`src/rtl/uart_tx_arbiter.sv`:
```
// uart_tx_arbiter: round-robin sharing of one uart_tx among NUM_REQ byte streams, with optional per-owner lock
module uart_tx_arbiter #(
  parameter int NUM_REQ      = 4,
  parameter int LOCK_TIMEOUT = 1000
) (
  input  logic                   i_clock,
  input  logic                   i_reset_n,
  input  logic [NUM_REQ-1:0]     i_reqValid,
  input  logic [8*NUM_REQ-1:0]   i_reqData,
  input  logic [NUM_REQ-1:0]     i_reqLock,
  output logic [NUM_REQ-1:0]     o_reqAccept,
  output logic [NUM_REQ-1:0]     o_grant,
  output logic                   o_txBegin,
  output logic [7:0]             o_txData,
  input  logic                   i_txBusy,
  input  logic                   i_txDone,
  output logic                   o_busy
);
  localparam int IW = (NUM_REQ > 1) ? $clog2(NUM_REQ) : 1;
  typedef enum logic [1:0] {ARB, WAIT_BUSY, WAIT_DONE, HOLD} state_t;
  state_t               state_q, state_d;
  logic [IW-1:0]        ptr_q, ptr_d, owner_q, owner_d;
  logic                 lock_q, lock_d, begin_q, begin_d, busy_q;
  logic [15:0]          cnt_q, cnt_d;
  logic [NUM_REQ-1:0]   grant_q, grant_d, accept_q, accept_d;
  logic [7:0]           data_q, data_d;
  logic [IW-1:0]        win, idx, nxt, who;
  logic                 issue;
  // descending scan so the last hit is the nearest set bit at or above the pointer
  always_comb begin
    win = ptr_q;
    idx = ptr_q;
    for (int i = NUM_REQ - 1; i >= 0; i--) begin
      idx = IW'((int'(ptr_q) + i) % NUM_REQ);
      if (i_reqValid[idx]) win = idx;
    end
    nxt = (owner_q == IW'(NUM_REQ - 1)) ? '0 : owner_q + 1'b1;
    who = (state_q == HOLD) ? owner_q : win;
    issue = !i_txBusy && ((state_q == ARB && |i_reqValid) || (state_q == HOLD && i_reqValid[owner_q]));
  end
  always_comb begin
    state_d  = state_q;
    ptr_d    = ptr_q;
    owner_d  = owner_q;
    lock_d   = lock_q;
    cnt_d    = cnt_q;
    grant_d  = grant_q;
    accept_d = '0;
    begin_d  = 1'b0;
    data_d   = data_q;
    if (issue) begin
      state_d  = WAIT_BUSY;
      owner_d  = who;
      grant_d  = NUM_REQ'(1) << who;
      accept_d = NUM_REQ'(1) << who;
      begin_d  = 1'b1;
      data_d   = i_reqData[8*who +: 8];
      lock_d   = i_reqLock[who];
      cnt_d    = '0;
    end else begin
      case (state_q)
        WAIT_BUSY: state_d = i_txBusy ? WAIT_DONE : WAIT_BUSY;
        WAIT_DONE: if (i_txDone) begin
          state_d = lock_q ? HOLD : ARB;
          cnt_d   = '0;
          ptr_d   = lock_q ? ptr_q : nxt;
          grant_d = lock_q ? grant_q : '0;
        end
        HOLD: if (cnt_q == 16'(LOCK_TIMEOUT - 1)) begin
          state_d = ARB;
          ptr_d   = nxt;
          grant_d = '0;
          lock_d  = 1'b0;
        end else cnt_d = cnt_q + 16'd1;
        default: ;
      endcase
    end
  end
  always_ff @(posedge i_clock or negedge i_reset_n) begin
    if (!i_reset_n) begin
      state_q  <= ARB;
      ptr_q    <= '0;
      owner_q  <= '0;
      lock_q   <= 1'b0;
      cnt_q    <= '0;
      grant_q  <= '0;
      accept_q <= '0;
      begin_q  <= 1'b0;
      data_q   <= '0;
      busy_q   <= 1'b0;
    end else begin
      state_q  <= state_d;
      ptr_q    <= ptr_d;
      owner_q  <= owner_d;
      lock_q   <= lock_d;
      cnt_q    <= cnt_d;
      grant_q  <= grant_d;
      accept_q <= accept_d;
      begin_q  <= begin_d;
      data_q   <= data_d;
      busy_q   <= (state_d != ARB);
    end
  end
  assign o_reqAccept = accept_q;
  assign o_grant     = grant_q;
  assign o_txBegin   = begin_q;
  assign o_txData    = data_q;
  assign o_busy      = busy_q;
endmodule

```
`config.mk`:
```
export PLATFORM = ihp-sg13g2
export DESIGN_NAME = uart_tx_arbiter
export DESIGN_NICKNAME = d
export VERILOG_FILES = /design/src/rtl/uart_tx_arbiter.sv
export SDC_FILE = /design/constraint.sdc
export NUM_CORES = 1
export LEC_CHECK = 0
export ABC_AREA = 1
export BUFFER_PORTS_ARGS = -buffer_cell sg13g2_buf_2
export CAP_MARGIN = 20
export CORE_ASPECT_RATIO = 1.75
export CORE_MARGIN = 24
export CORE_UTILIZATION = 45
export CTS_CLUSTER_SIZE = 8
export DETAILED_ROUTE_END_ITERATION = 16
export PLACE_DENSITY = 0.74
export SLEW_MARGIN = 20
export SYNTH_ARGS = -nofsm -noshare
export SYNTH_HDL_FRONTEND = slang
export SYNTH_SLANG_ARGS = --single-unit
```
`constraint.sdc`:
```
create_clock -name i_clock -period 1.3 [get_ports i_clock]
set_clock_uncertainty 0.05 [all_clocks]
set_input_delay 0.065 -clock i_clock [delete_from_list [all_inputs] [get_ports i_clock]]
set_output_delay 0.065 -clock i_clock [all_outputs]
set_load 0.02 [all_outputs]
```
Word-level counts from Yosys, hierarchy flattened
Index checks and enable logic that the tools add are counted.
{"block": "word_totals", "reg_bits": 41, "latch_bits": 0, "ram_bits": 0, "rom_bits": 0, "input_bits": 44, "output_inout_bits": 18, "elab_cells": 94, "n_memories": 0}
{"block": "op_classes", "add_sub_neg": 5, "mul": 0, "div": 0, "n_lt_le_gt_ge": 6, "eq_ne": 12, "n_shift": 2, "n_mux": 42, "bitwise": 1, "reduce_logical": 16}
{"cell": "$mux 16", "count": 3}
{"cell": "$pmux 16 s2", "count": 1}
{"cell": "$shiftx 32x6->8", "count": 1}
{"cell": "$mux 2", "count": 14}
{"cell": "$mux 4", "count": 5}
{"cell": "$lt 2x3->1 const B", "count": 6}
{"cell": "$add 16x1->16 const B", "count": 1}
{"cell": "$eq 16x10->1 const B", "count": 1}
{"cell": "$bmux 1 s2", "count": 6}
{"cell": "$mux 1", "count": 10}
{"cell": "$ne 3x3->1 const B", "count": 3}
{"cell": "$pmux 4 s2", "count": 1}
{"cell": "$reduce_bool 2->1", "count": 4}
{"cell": "$eq 2x2->1 const B", "count": 3}
{"cell": "$pmux 2 s3", "count": 1}
{"cell": "$reduce_and 5->1", "count": 1}
{"cell": "$add 2x1->2 const B", "count": 2}
{"cell": "$add 2x2->2 const B", "count": 2}
{"cell": "$ne 2x2->1 const B", "count": 2}
{"cell": "$pmux 2 s2", "count": 1}
{"cell": "$reduce_and 4->1", "count": 1}
{"cell": "$reduce_or 4->1", "count": 1}
{"cell": "$shl 1x2->4 const A", "count": 1}
{"cell": "$logic_and 1x1->1", "count": 3}
{"cell": "other kinds (10)", "count": 10}

Logic depth before layout (Yosys ltp)
Gate-level depths: netlist of run 1.
{"block": "depth", "word_depth": 11, "ltp_mapped": 17, "ltp_nobuf": 16}

Least setup slack after synthesis of run 1
OpenSTA, ideal clock, no wires.
{"block": "synth_path", "kind": "reg2reg", "startpoint": "register ptr_q[0]", "endpoint": "register data_q[6] (netlist: o_txData[6])", "setup_time_ps": 120, "arrival_ps": 1218, "t_required_ps": 1130, "slack_ps": -88, "stages_incl_launch_ff": 13, "n_path_buf": 2, "synth_period_minus_slack_ps": 1388, "path_cell_list": "dfrbpq_1 buf_8 xnor2_1 and2_1 nor2_1 nand2_1 nand2_1 a21oi_1 buf_1 nand4_1 nand3_1 nor2b_1 nor2_1"}
{"block": "synth_via", "elab_chain_len": 9, "word_cells_on_any_way": 17, "cone_classes": "3 x add/sub; 1 x shift; 13 x mux"}
{"element": "from (decl)", "line_no": "22", "text": "logic [IW-1:0] ptr_q, ptr_d, owner_q, owner_d;"}
{"element": "from (signal assigned)", "line_no": "93", "text": "ptr_q <= ptr_d;"}
{"element": "$add 2x2->2", "line_no": "34", "text": "idx = IW'((int'(ptr_q) + i) % NUM_REQ);"}
{"element": "$bmux 1 s2", "line_no": "35", "text": "if (i_reqValid[idx]) win = idx;"}
{"element": "$mux 1 (implied by the code)", "line_no": "35"}
{"element": "$mux 2 (3 in a row)", "line_no": "35"}
{"element": "$mux 2 *", "line_no": "35"}
{"element": "$mux 2 *", "line_no": "38", "text": "who = (state_q == HOLD) ? owner_q : win;"}
{"element": "$shiftx 32x6->8 *", "line_no": "57", "text": "data_d = i_reqData[8*who +: 8];"}
{"element": "to (signal assigned)", "line_no": "100", "text": "data_q <= data_d;"}
{"element": "to (decl)", "line_no": "26", "text": "logic [7:0] data_q, data_d;"}
Every way passes the cells marked *; elsewhere a longest branch is shown, timed or not. The select of a mux whose other input is x is not followed.
A chain may end at the register's enable or synchronous reset.

Worst setup path after layout of run 1
{"block": "layout_path", "startpoint": "register ptr_q[0]", "endpoint": "register grant_q[3] (netlist: o_grant[3])"}
{"block": "layout_via", "elab_chain_len": 10, "word_cells_on_any_way": 18, "cone_classes": "3 x add/sub; 1 x shift; 14 x mux"}
{"element": "$add 2x2->2", "line_no": "34"}
{"element": "$bmux 1 s2", "line_no": "35"}
{"element": "$mux 1 (implied by the code)", "line_no": "35"}
{"element": "$mux 2 (3 in a row)", "line_no": "35"}
{"element": "$mux 2 *", "line_no": "35"}
{"element": "$mux 2 *", "line_no": "38"}
{"element": "$shl 1x2->4 *", "line_no": "54", "text": "grant_d = NUM_REQ'(1) << who;"}
{"element": "$mux 4 *", "line_no": "51", "text": "if (issue) begin"}
{"element": "to (signal assigned)", "line_no": "97", "text": "grant_q <= grant_d;"}
{"element": "to (decl)", "line_no": "25", "text": "logic [NUM_REQ-1:0] grant_q, grant_d, accept_q, accept_d;"}
Marked as above.

==> impl_metrics.ini, run 1 <==
[synth]
yosysTopAreaCellShare = 0.465
ys_ff_latch = 41
netlist_instances = 315
netlist.top_cell.by_area = dfrbpq_1
synthTopCellsByArea = dfrbpq_1, nor2_1, nand2_1, nand3_1, nor3_1
syn_nets = 359
synth_most_common_cell = nor2_1
synth.avg_cell_area_um2 = 13.7
netlist_top_cells_count = nor2_1, nand2_1, dfrbpq_1, nand3_1, inv_1
ys_seq_area_frac = 0.465
synth.distinct_cells = 26
ys.flop_type = dfrbpq_1
syn_area_um2 = 4320
yosysWarnings = 1

[clocking]
cts_buffers = 9
ctsHtreeMaxLevel = 3
cts_tree = built
cts_root_buffer = buf_4
ctsHoldBuffers = 0
insertion_delay_ns = 0.23
clock-sinks = 41
clk_transition_reported_paths_ns = 0.05
clockBufferDepth = 2

[global_route]
antenna_found_initial = 0
grt-ovfl-total = 0
grt_pass1_wl_um = 16700
grt_max_degree = 9
grt_pass1_vias = 2615
top_usage_layer = Metal2
grt_use_total = 0.0713
use_metal3 = 0.0801
grt_use_metal4 = 0.00387
grt_util_metal2 = 0.216

[timing]
drv_fanout = 0
slew-limit-headroom = 0.908
hold_violations = 0
grt_setup_unrepaired = yes
holdWs_ns = 0.0251
setup_ws_ns = -0.224
min_period_over_period = 1.17
setup_viol = 35
maxSlewViolCount = 0
fmax_ghz = 0.656
fin_tns_setup_ns = -4.71
finalCriticalPeriod_ns = 1.52
worst_slew_pin_slew_ns = 0.230

[placement]
place.gp.congestion = 0.495
placed_area_um2 = 5560
portBuffers = 61
dp.cells = 458
hpwl_um = 8500
pre_cts_ws_ns = -0.277

[detailed_routing]
totalWireLength_um = 11400
drtIter0Drc = 170
drtPass1Iterations = 4
ant_nets = 0
route.metal4.wl_um = 889
via_per_inst = 5.62
wl_per_cell_um = 23.0
post-route-drc-count = 0
via_count = 2801
wl_metal2_um = 7050
wl_metal3_um = 3500

[critical_path]
critical_path_class = reg2reg
crit_arrival_ns = 1.59
start_kind = register
r2r-end = o_grant[3]
crit_fanout = 8
critPathRequiredTime_ns = 1.36
timing.rr.start = ptr_q[0]
rr_worst_depth = 14
worstSetupEndpointType = register
rrSetupSlack_ns = -0.22

[floorplan]
pin_count = 62
rows = 33
die_h_um = 178
fp.coreArea_um2 = 9220
nWellTaps = 0
fp.dieArea_um2 = 21700
dieWidth_um = 122
start_util = 0.469

[status]
failed_checks = negative setup slack
status = finished, violations left

[final_layout]
syn_to_final_growth_pct = 46.9
drive_gt1_frac = 0.359
stdcell_count = 498
antenna_cells = 0
final_area_um2 = 6340
final_nets = 537
fin_util = 0.688

[power]
cellLeakagePower_nw = 221
power_mw = 7.07
powerDensity_nw_per_um2 = 1110
vdd_drop_max_uv = 9570

[flow_run]
maxCapViolCount = 0

[hold_path]
hold_class = in2async
cell type report:
cell class / instances / area [µm²]
flip-flops and latches: 41 / 2020
inverters: 29 / 185
fillers: 460 / 2880
clock inverters: 7 / 38.1
clock buffers: 9 / 131
multi-input cells: 236 / 2350
repair buffers: 176 / 1630
cell families after synthesis:
family / count (synthesis) / synth area share
buf+inv: 38 / 0.0575
mux: 1 / 0.00420
compound gates: 32 / 0.0727
xor+xnor: 3 / 0.0101
simple gates: 200 / 0.391
flops: 41 / 0.465
routing by layer:
| layer | part of all wire | vias to the layer above |
|---|---|---|
| Metal1 | - | 1447 |
| Metal2 | 0.62 | 1231 |
| Metal3 | 0.31 | 123 |
| Metal4 | 0.078 | 0 |
| Metal5 | 0 | - |
critical path, cell delays in order (launching register included):
cell,delay [ns]
dfrbpq_2,0.25
xnor2_1,0.16
nand2_1,0.10
nand2_1,0.06
nand2_1,0.06
nand2_2,0.05
nand2_2,0.05
nand2_2,0.03
nand3_1,0.10
nand2_2,0.10
buf_8,0.10
buf_2,0.10
buf_1,0.09
nor2_2,0.04
a21o_1,0.10
power by group:
| part | total, mW | internal (mW) | switching [mW] |
|---|---|---|---|
| sequential | 2.38 | 2.25 | 0.132 |
| combinational | 4.11 | 1.93 | 2.18 |
| clock | 0.578 | 0.271 | 0.307 |
cells in the final DEF (no fill, tap or decap), types with 13 or more instances in the layout:
cell type  instances
buf_1             84
buf_2             79
nor2_1            42
dfrbpq_1          36
nand3_1           31
inv_1             29
nand2_1           26
nor2_2            20
nand2_2           19
nor3_2            16
nand4_1           14
o21ai_1           13
what timing repair did:
item	in CTS	in global routing
pin swaps	23	33
endpoints found under the hold margin	0	0
resized for setup	46	46
setup buffers	18	10
setup endpoints to repair	34	40
state kept, by name (all words and copies together) (netlist names):
register / cells
cnt_q: 16
o_txData: 8
o_grant: 4
o_reqAccept: 4
owner_q: 2
ptr_q: 2
state_q: 2
lock_q: 1
o_busy: 1
o_txBegin: 1
how the worst max path moves through the flow:
stage | from | end | slack [ns]
floorplan | ptr_q[0] | o_txData[3] | -0.06
global placement | ptr_q[0] | o_txData[1] | -0.22
detailed placement | ptr_q[0] | o_txData[3] | -0.28
CTS | ptr_q[0] | o_txData[3] | -0.16
global route | ptr_q[0] | o_txData[3] | -0.34
finish | ptr_q[0] | o_grant[3] | -0.22
(Power assumes the default switching activity.)
==> run 2, diff against run 1 <==
--- a/config.mk
+++ b/config.mk
@@ -9,11 +9,11 @@
 export BUFFER_PORTS_ARGS = -buffer_cell sg13g2_buf_2
 export CAP_MARGIN = 20
 export CORE_ASPECT_RATIO = 1.75
-export CORE_MARGIN = 24
 export CORE_UTILIZATION = 45
 export CTS_CLUSTER_SIZE = 8
 export DETAILED_ROUTE_END_ITERATION = 16
-export PLACE_DENSITY = 0.74
+export PLACE_DENSITY = 0.77
+export SETUP_SLACK_MARGIN = 0.02
 export SLEW_MARGIN = 20
 export SYNTH_ARGS = -nofsm -noshare
 export SYNTH_HDL_FRONTEND = slang
==> run 2 against run 1 <==
Effect of this change:
- non-clock buffer count rose by 10
- power is 6.8% higher
- core utilization rose by 2.2 points
- sequential power barely moved
- combinational power grew 12%
- critical path type unchanged
- cell area increased by 2.5%
- highest routed layer unchanged
- sequential share of layout area fell by 0.84 points
- the flow still finishes with violations (negative setup slack)
- critical path depth decreased by 1
- setup slack got worse by 0.094 ns
- worst hold slack hardly changed
==> impl_metrics.ini, run 2 (same netlist as run 1, synthesis figures left out) <==
[timing]
fmax_ghz = 0.618
holdWs_ns = 0.0254
setup_ws_ns = -0.318
worst_slew_pin_slew_ns = 0.231
grt_setup_unrepaired = yes
hold_violations = 0
slew-limit-headroom = 0.908
setup_viol = 40
finalCriticalPeriod_ns = 1.62
maxSlewViolCount = 0
fin_tns_setup_ns = -7.24
drv_fanout = 0
min_period_over_period = 1.24

[final_layout]
layout_common_cells = buf_1, buf_2, nor2_1
area.sequential_um2 = 2010
stdcell_count = 508
top_register = cnt_q
syn_to_final_growth_pct = 50.6
drive_gt1_frac = 0.358
final_common_cell = buf_1
fin_util = 0.710
final_nets = 547
largest_reg_flops = 16
n_fill_cell = 395
multi_input_area_um2 = 2350
antenna_cells = 0

[hold_path]
hold_class = in2reg
hold_start = i_txBusy

[power]
comb_power_share = 0.608
vdd_drop_max_uv = 14500
cellLeakagePower_nw = 221
p_clk_frac = 0.076
power_switching_mw = 2.81
sw_frac_of_total = 0.372
pwr-share-seq = 0.317
powerDensity_nw_per_um2 = 1160
intPower_mw = 4.74

[detailed_routing]
via_count = 3051
drtPass1Iterations = 5
via_per_inst = 6.01
post-route-drc-count = 0
wl_per_cell_um = 24.0
ant_nets = 0
drtIter0Drc = 270
totalWireLength_um = 12200

[global_route]
grt-ovfl-total = 0
grt_pass1_vias = 2787
grt_use_total = 0.0894
grt_pass1_wl_um = 17700
grt_max_degree = 9
antenna_found_initial = 0

[critical_path]
start_kind = register
critical_path_class = reg2reg
rr_worst_depth = 13
crit_start = ptr_q[0]
cp_slowest_cell = dfrbpq_2
crit_fanout = 8
r2r-end = o_txData[6]
cp_cell_sequence = nor2_1 > buf_1 > nor3_1 > nor2_1 > nand3_1 > nand3_1 > nand2_2 > buf_2 > nand2_2 > nor2b_2 > nor2_2 > nor2b_2 > nor2_2
critPathRequiredTime_ns = 1.36
crit_arrival_ns = 1.68
rrSetupSlack_ns = -0.32
max_stage_delay_ns = 0.25
timing.rr.start = ptr_q[0]
worstSetupEndpointType = register
worstSetupEndpoint = o_txData[6]

[floorplan]
nWellTaps = 0
fp.dieArea_um2 = 18000
rows = 33
start_util = 0.472
fp.coreArea_um2 = 9160
die_h_um = 165
dieWidth_um = 109
pin_count = 62

[placement]
pre_cts_ws_ns = -0.330
place.gp.congestion = 0.556
hpwl_um = 8420
portBuffers = 61
dp.cells = 460

[clocking]
clock-sinks = 41
clockBufferDepth = 2
cts_buffers = 9
cts_root_buffer = buf_4
insertion_delay_ns = 0.23
ctsHtreeMaxLevel = 3
cts_tree = built
clk_transition_reported_paths_ns = 0.05

[flow_run]
maxCapViolCount = 0

[status]
status = finished, violations left
failed_checks = negative setup slack
[run 2: cell count changes in the layout (fill, tap and decap cells not counted), moves of 3 or more]
cell,delta
buf_1,+9
buf_4,-3
buf_8,+4
nor2_1,-3
nor2_2,+3
[run 2: how the worst min path moves through the flow]
stage	slack, ns	end	cells past startpoint
floorplan	0.11	cnt_q[0]	0
global placement	0.24	state_q[0]	3
detailed placement	0.25	state_q[0]	3
CTS	0.009	state_q[0]	3
global route	0.008	o_busy	3
finish	0.03	state_q[1]	3
[run 2: final cells by class]
class	count	share of cell area
Sequential cell	41	0.310
Timing Repair Buffer	186	0.274
Multi-Input combinational cell	236	0.362
Inverter	29	0.0293
Clock buffer	9	0.0201
Clock inverter	7	0.00586
[run 2: through the flow]
step	power [mW]	cell area (µm²)
finish	7.55	6510
global route	7.98	6510
floorplan	4.35	4400
global placement	5.45	5580
detailed placement	5.55	5580
CTS	6.78	6200
[run 2: what timing repair did]
action / in CTS / in global routing
setup buffers: 20 / 14
gates resized for setup: 56 / 42
pin swaps: 25 / 31
setup endpoints to repair: 38 / 40
hold buffers: 0 / 0
[run 2: critical path: cells and delay by family, from the launching register on]
kind / cells / cell delay [ns]
flip-flops: 1 / 0.25
AND/OR/NAND/NOR: 11 / 1.00
buffers and inverters: 2 / 0.19
[run 2: power groups by stage]
stage	registers (mW)	clock network [mW]	logic, mW
6_report	2.39	0.572	4.59
5_1_grt	2.42	0.636	4.93
4_1_cts	2.38	0.577	3.82
3_5_place_dp	2.39	0	3.16
3_3_place_gp	2.39	0	3.06
2_1_floorplan	2.49	0	1.86
[run 2: routing by layer]
metal / up-vias / global-route usage / routed length [µm] / share of wire
Metal3: 211 / 0.109 / 4360 / 0.36
Metal2: 1378 / 0.269 / 6500 / 0.53
Metal1: 1462 / - / - / -
Metal5: - / 0 / 0 / 0
Metal4: 0 / 0.00550 / 1330 / 0.11
==> run 3, diff against run 2 <==
--- a/config.mk
+++ b/config.mk
@@ -12,7 +12,7 @@
 export CORE_UTILIZATION = 45
 export CTS_CLUSTER_SIZE = 8
 export DETAILED_ROUTE_END_ITERATION = 16
-export PLACE_DENSITY = 0.77
+export PLACE_DENSITY = 0.72
 export SETUP_SLACK_MARGIN = 0.02
 export SLEW_MARGIN = 20
 export SYNTH_ARGS = -nofsm -noshare
==> run 3 against run 2 <==
Effect of this change:
- the run still ends with negative setup slack unresolved
- maximum frequency increased by 5.5%
- critical path type unchanged
- clock power increased by 0.9%
- largest cell class unchanged
- first-iteration DRC count decreased by 28%
- non-clock buffer count increased by 14
- cell area increased by 2.5%
- power increased by 1.3%
==> impl_metrics.ini, run 3 (same netlist as run 1, synthesis figures left out) <==
[detailed_routing]
route.metal4.wl_um = 546
post-route-drc-count = 0
totalWireLength_um = 11400
via_per_inst = 5.44
drtPass1Iterations = 4
wl_metal2_um = 7200
via_count = 2840
drtIter0Drc = 194
wl_metal3_um = 3660
ant_nets = 0
wl_per_cell_um = 21.8
top_layer_used = Metal4

[power]
powerDensity_nw_per_um2 = 1150
vdd_drop_max_uv = 12400
cellLeakagePower_nw = 203
power_mw = 7.65

[clocking]
clockBufferDepth = 2
cts_root_buffer = buf_4
cts_buffers = 9
cts_tree = built
insertion_delay_ns = 0.24
ctsHtreeMaxLevel = 3
clk_transition_reported_paths_ns = 0.05
ctsHoldBuffers = 0
clock-sinks = 41

[critical_path]
critPathRequiredTime_ns = 1.37
timing.rr.start = ptr_q[0]
start_kind = register
r2r-end = o_txData[7]
max_stage_delay_ns = 0.25
critical_path_class = reg2reg
crit_arrival_ns = 1.61
worstSetupEndpointType = register
rr_worst_depth = 15
rrSetupSlack_ns = -0.23
cp_slowest_cell = dfrbpq_2
path_delay_family = simple AND/OR/NAND/NOR gates
cp_num_buf_inv = 4
cp_cell_sequence = xnor2_1 > buf_1 > a21oi_2 > buf_1 > nor2_1 > nand2_2 > nand2_2 > nand2b_1 > buf_8 > buf_8 > nand2_2 > nor2b_1 > nor2_1 > nor2b_1 > nor2_1
crit_fanout = 8

[placement]
place.gp.congestion = 0.553
pre_cts_ws_ns = -0.251
portBuffers = 61
dp.cells = 466
placed_area_um2 = 5630
hpwl_um = 8130

[timing]
grt_setup_unrepaired = yes
finalCriticalPeriod_ns = 1.53
hold_violations = 0
slew-limit-headroom = 0.904
fmax_ghz = 0.652
worst_slew_pin_slew_ns = 0.240
maxSlewViolCount = 0
drv_fanout = 0
setup_ws_ns = -0.234
min_period_over_period = 1.18
setup_viol = 37

[flow_run]
maxCapViolCount = 0

[hold_path]
hold_depth = 3
hold_start = i_txBusy
min_to = state_q[1]
hold_class = in2reg

[global_route]
grt_pass1_wl_um = 17100
grt_pass1_vias = 2668
grt_use_total = 0.0871
grt-ovfl-total = 0
antenna_found_initial = 0
grt_max_degree = 9

[floorplan]
die_h_um = 165
pin_count = 62
rows = 33
fp.coreArea_um2 = 9160
nWellTaps = 0
start_util = 0.472
fp.dieArea_um2 = 18000
dieWidth_um = 109

[final_layout]
drive_gt1_frac = 0.362
final_common_cell = buf_1
final_area_um2 = 6670
layout_common_cells = buf_1, buf_2, nor2_1, dfrbpq_1, nand3_1
stdcell_count = 522
fin_util = 0.728
top_register = cnt_q
antenna_cells = 0
syn_to_final_growth_pct = 54.3
final_nets = 561
largest_reg_flops = 16

[status]
status = finished, violations left
failed_checks = negative setup slack
## run 3: layer usage
metal   track usage  vias up
Metal5            0        -
Metal4      0.00303        0
Metal3       0.0967       96
Metal2        0.277     1256
Metal1            -     1488
## run 3: what timing repair did
item	4_1_cts	5_1_grt
pin swaps	36	33
gates resized for setup	78	29
setup buffers	25	18
endpoints found under the setup margin	37	41
## run 3: stage by stage
step | setup TNS (ns) | hold slack (ns)
final | -5.39 | 0.0123
after global placement | -3.83 | 0.250
after floorplan | -0.548 | 0.112
after global routing | -9.15 | 0.00185
after detailed placement | -5.04 | 0.250
after CTS | -3.04 | 0.00245
## run 3: where the power goes
part | total [mW] | internal, mW | switching (mW)
Sequential | 2.39 | 2.25 | 0.146
Combinational | 4.67 | 2.37 | 2.31
Clock | 0.577 | 0.270 | 0.306
Total | 7.65 | 4.89 | 2.76
## run 3: tightest hold or removal path, delay by kind of cell
family                 cells  cell delay, ns
AND/OR/NAND/NOR            1            0.03
AO/OA/AOI/OAI              1            0.08
buffers and inverters      1            0.07
## run 3: worst max-delay path by stage
stage | depth (start not counted) | slack (ns) | from | endpoint
floorplan | 15 | -0.06 | ptr_q[0] | o_txData[3]
global placement | 15 | -0.22 | ptr_q[0] | o_txData[0]
detailed placement | 13 | -0.25 | ptr_q[0] | o_txData[0]
CTS | 15 | -0.16 | ptr_q[0] | o_txData[4]
global route | 15 | -0.34 | ptr_q[0] | o_txData[2]
finish | 15 | -0.23 | ptr_q[0] | o_txData[7]
## run 3: area by class of cell
class	count	area, µm²
clock inverters	7	38.1
fillers	436	2490
clock buffers	9	131
multi-input cells	236	2380
inverters	29	192
flip-flops and latches	41	2020
repair buffers	200	1910
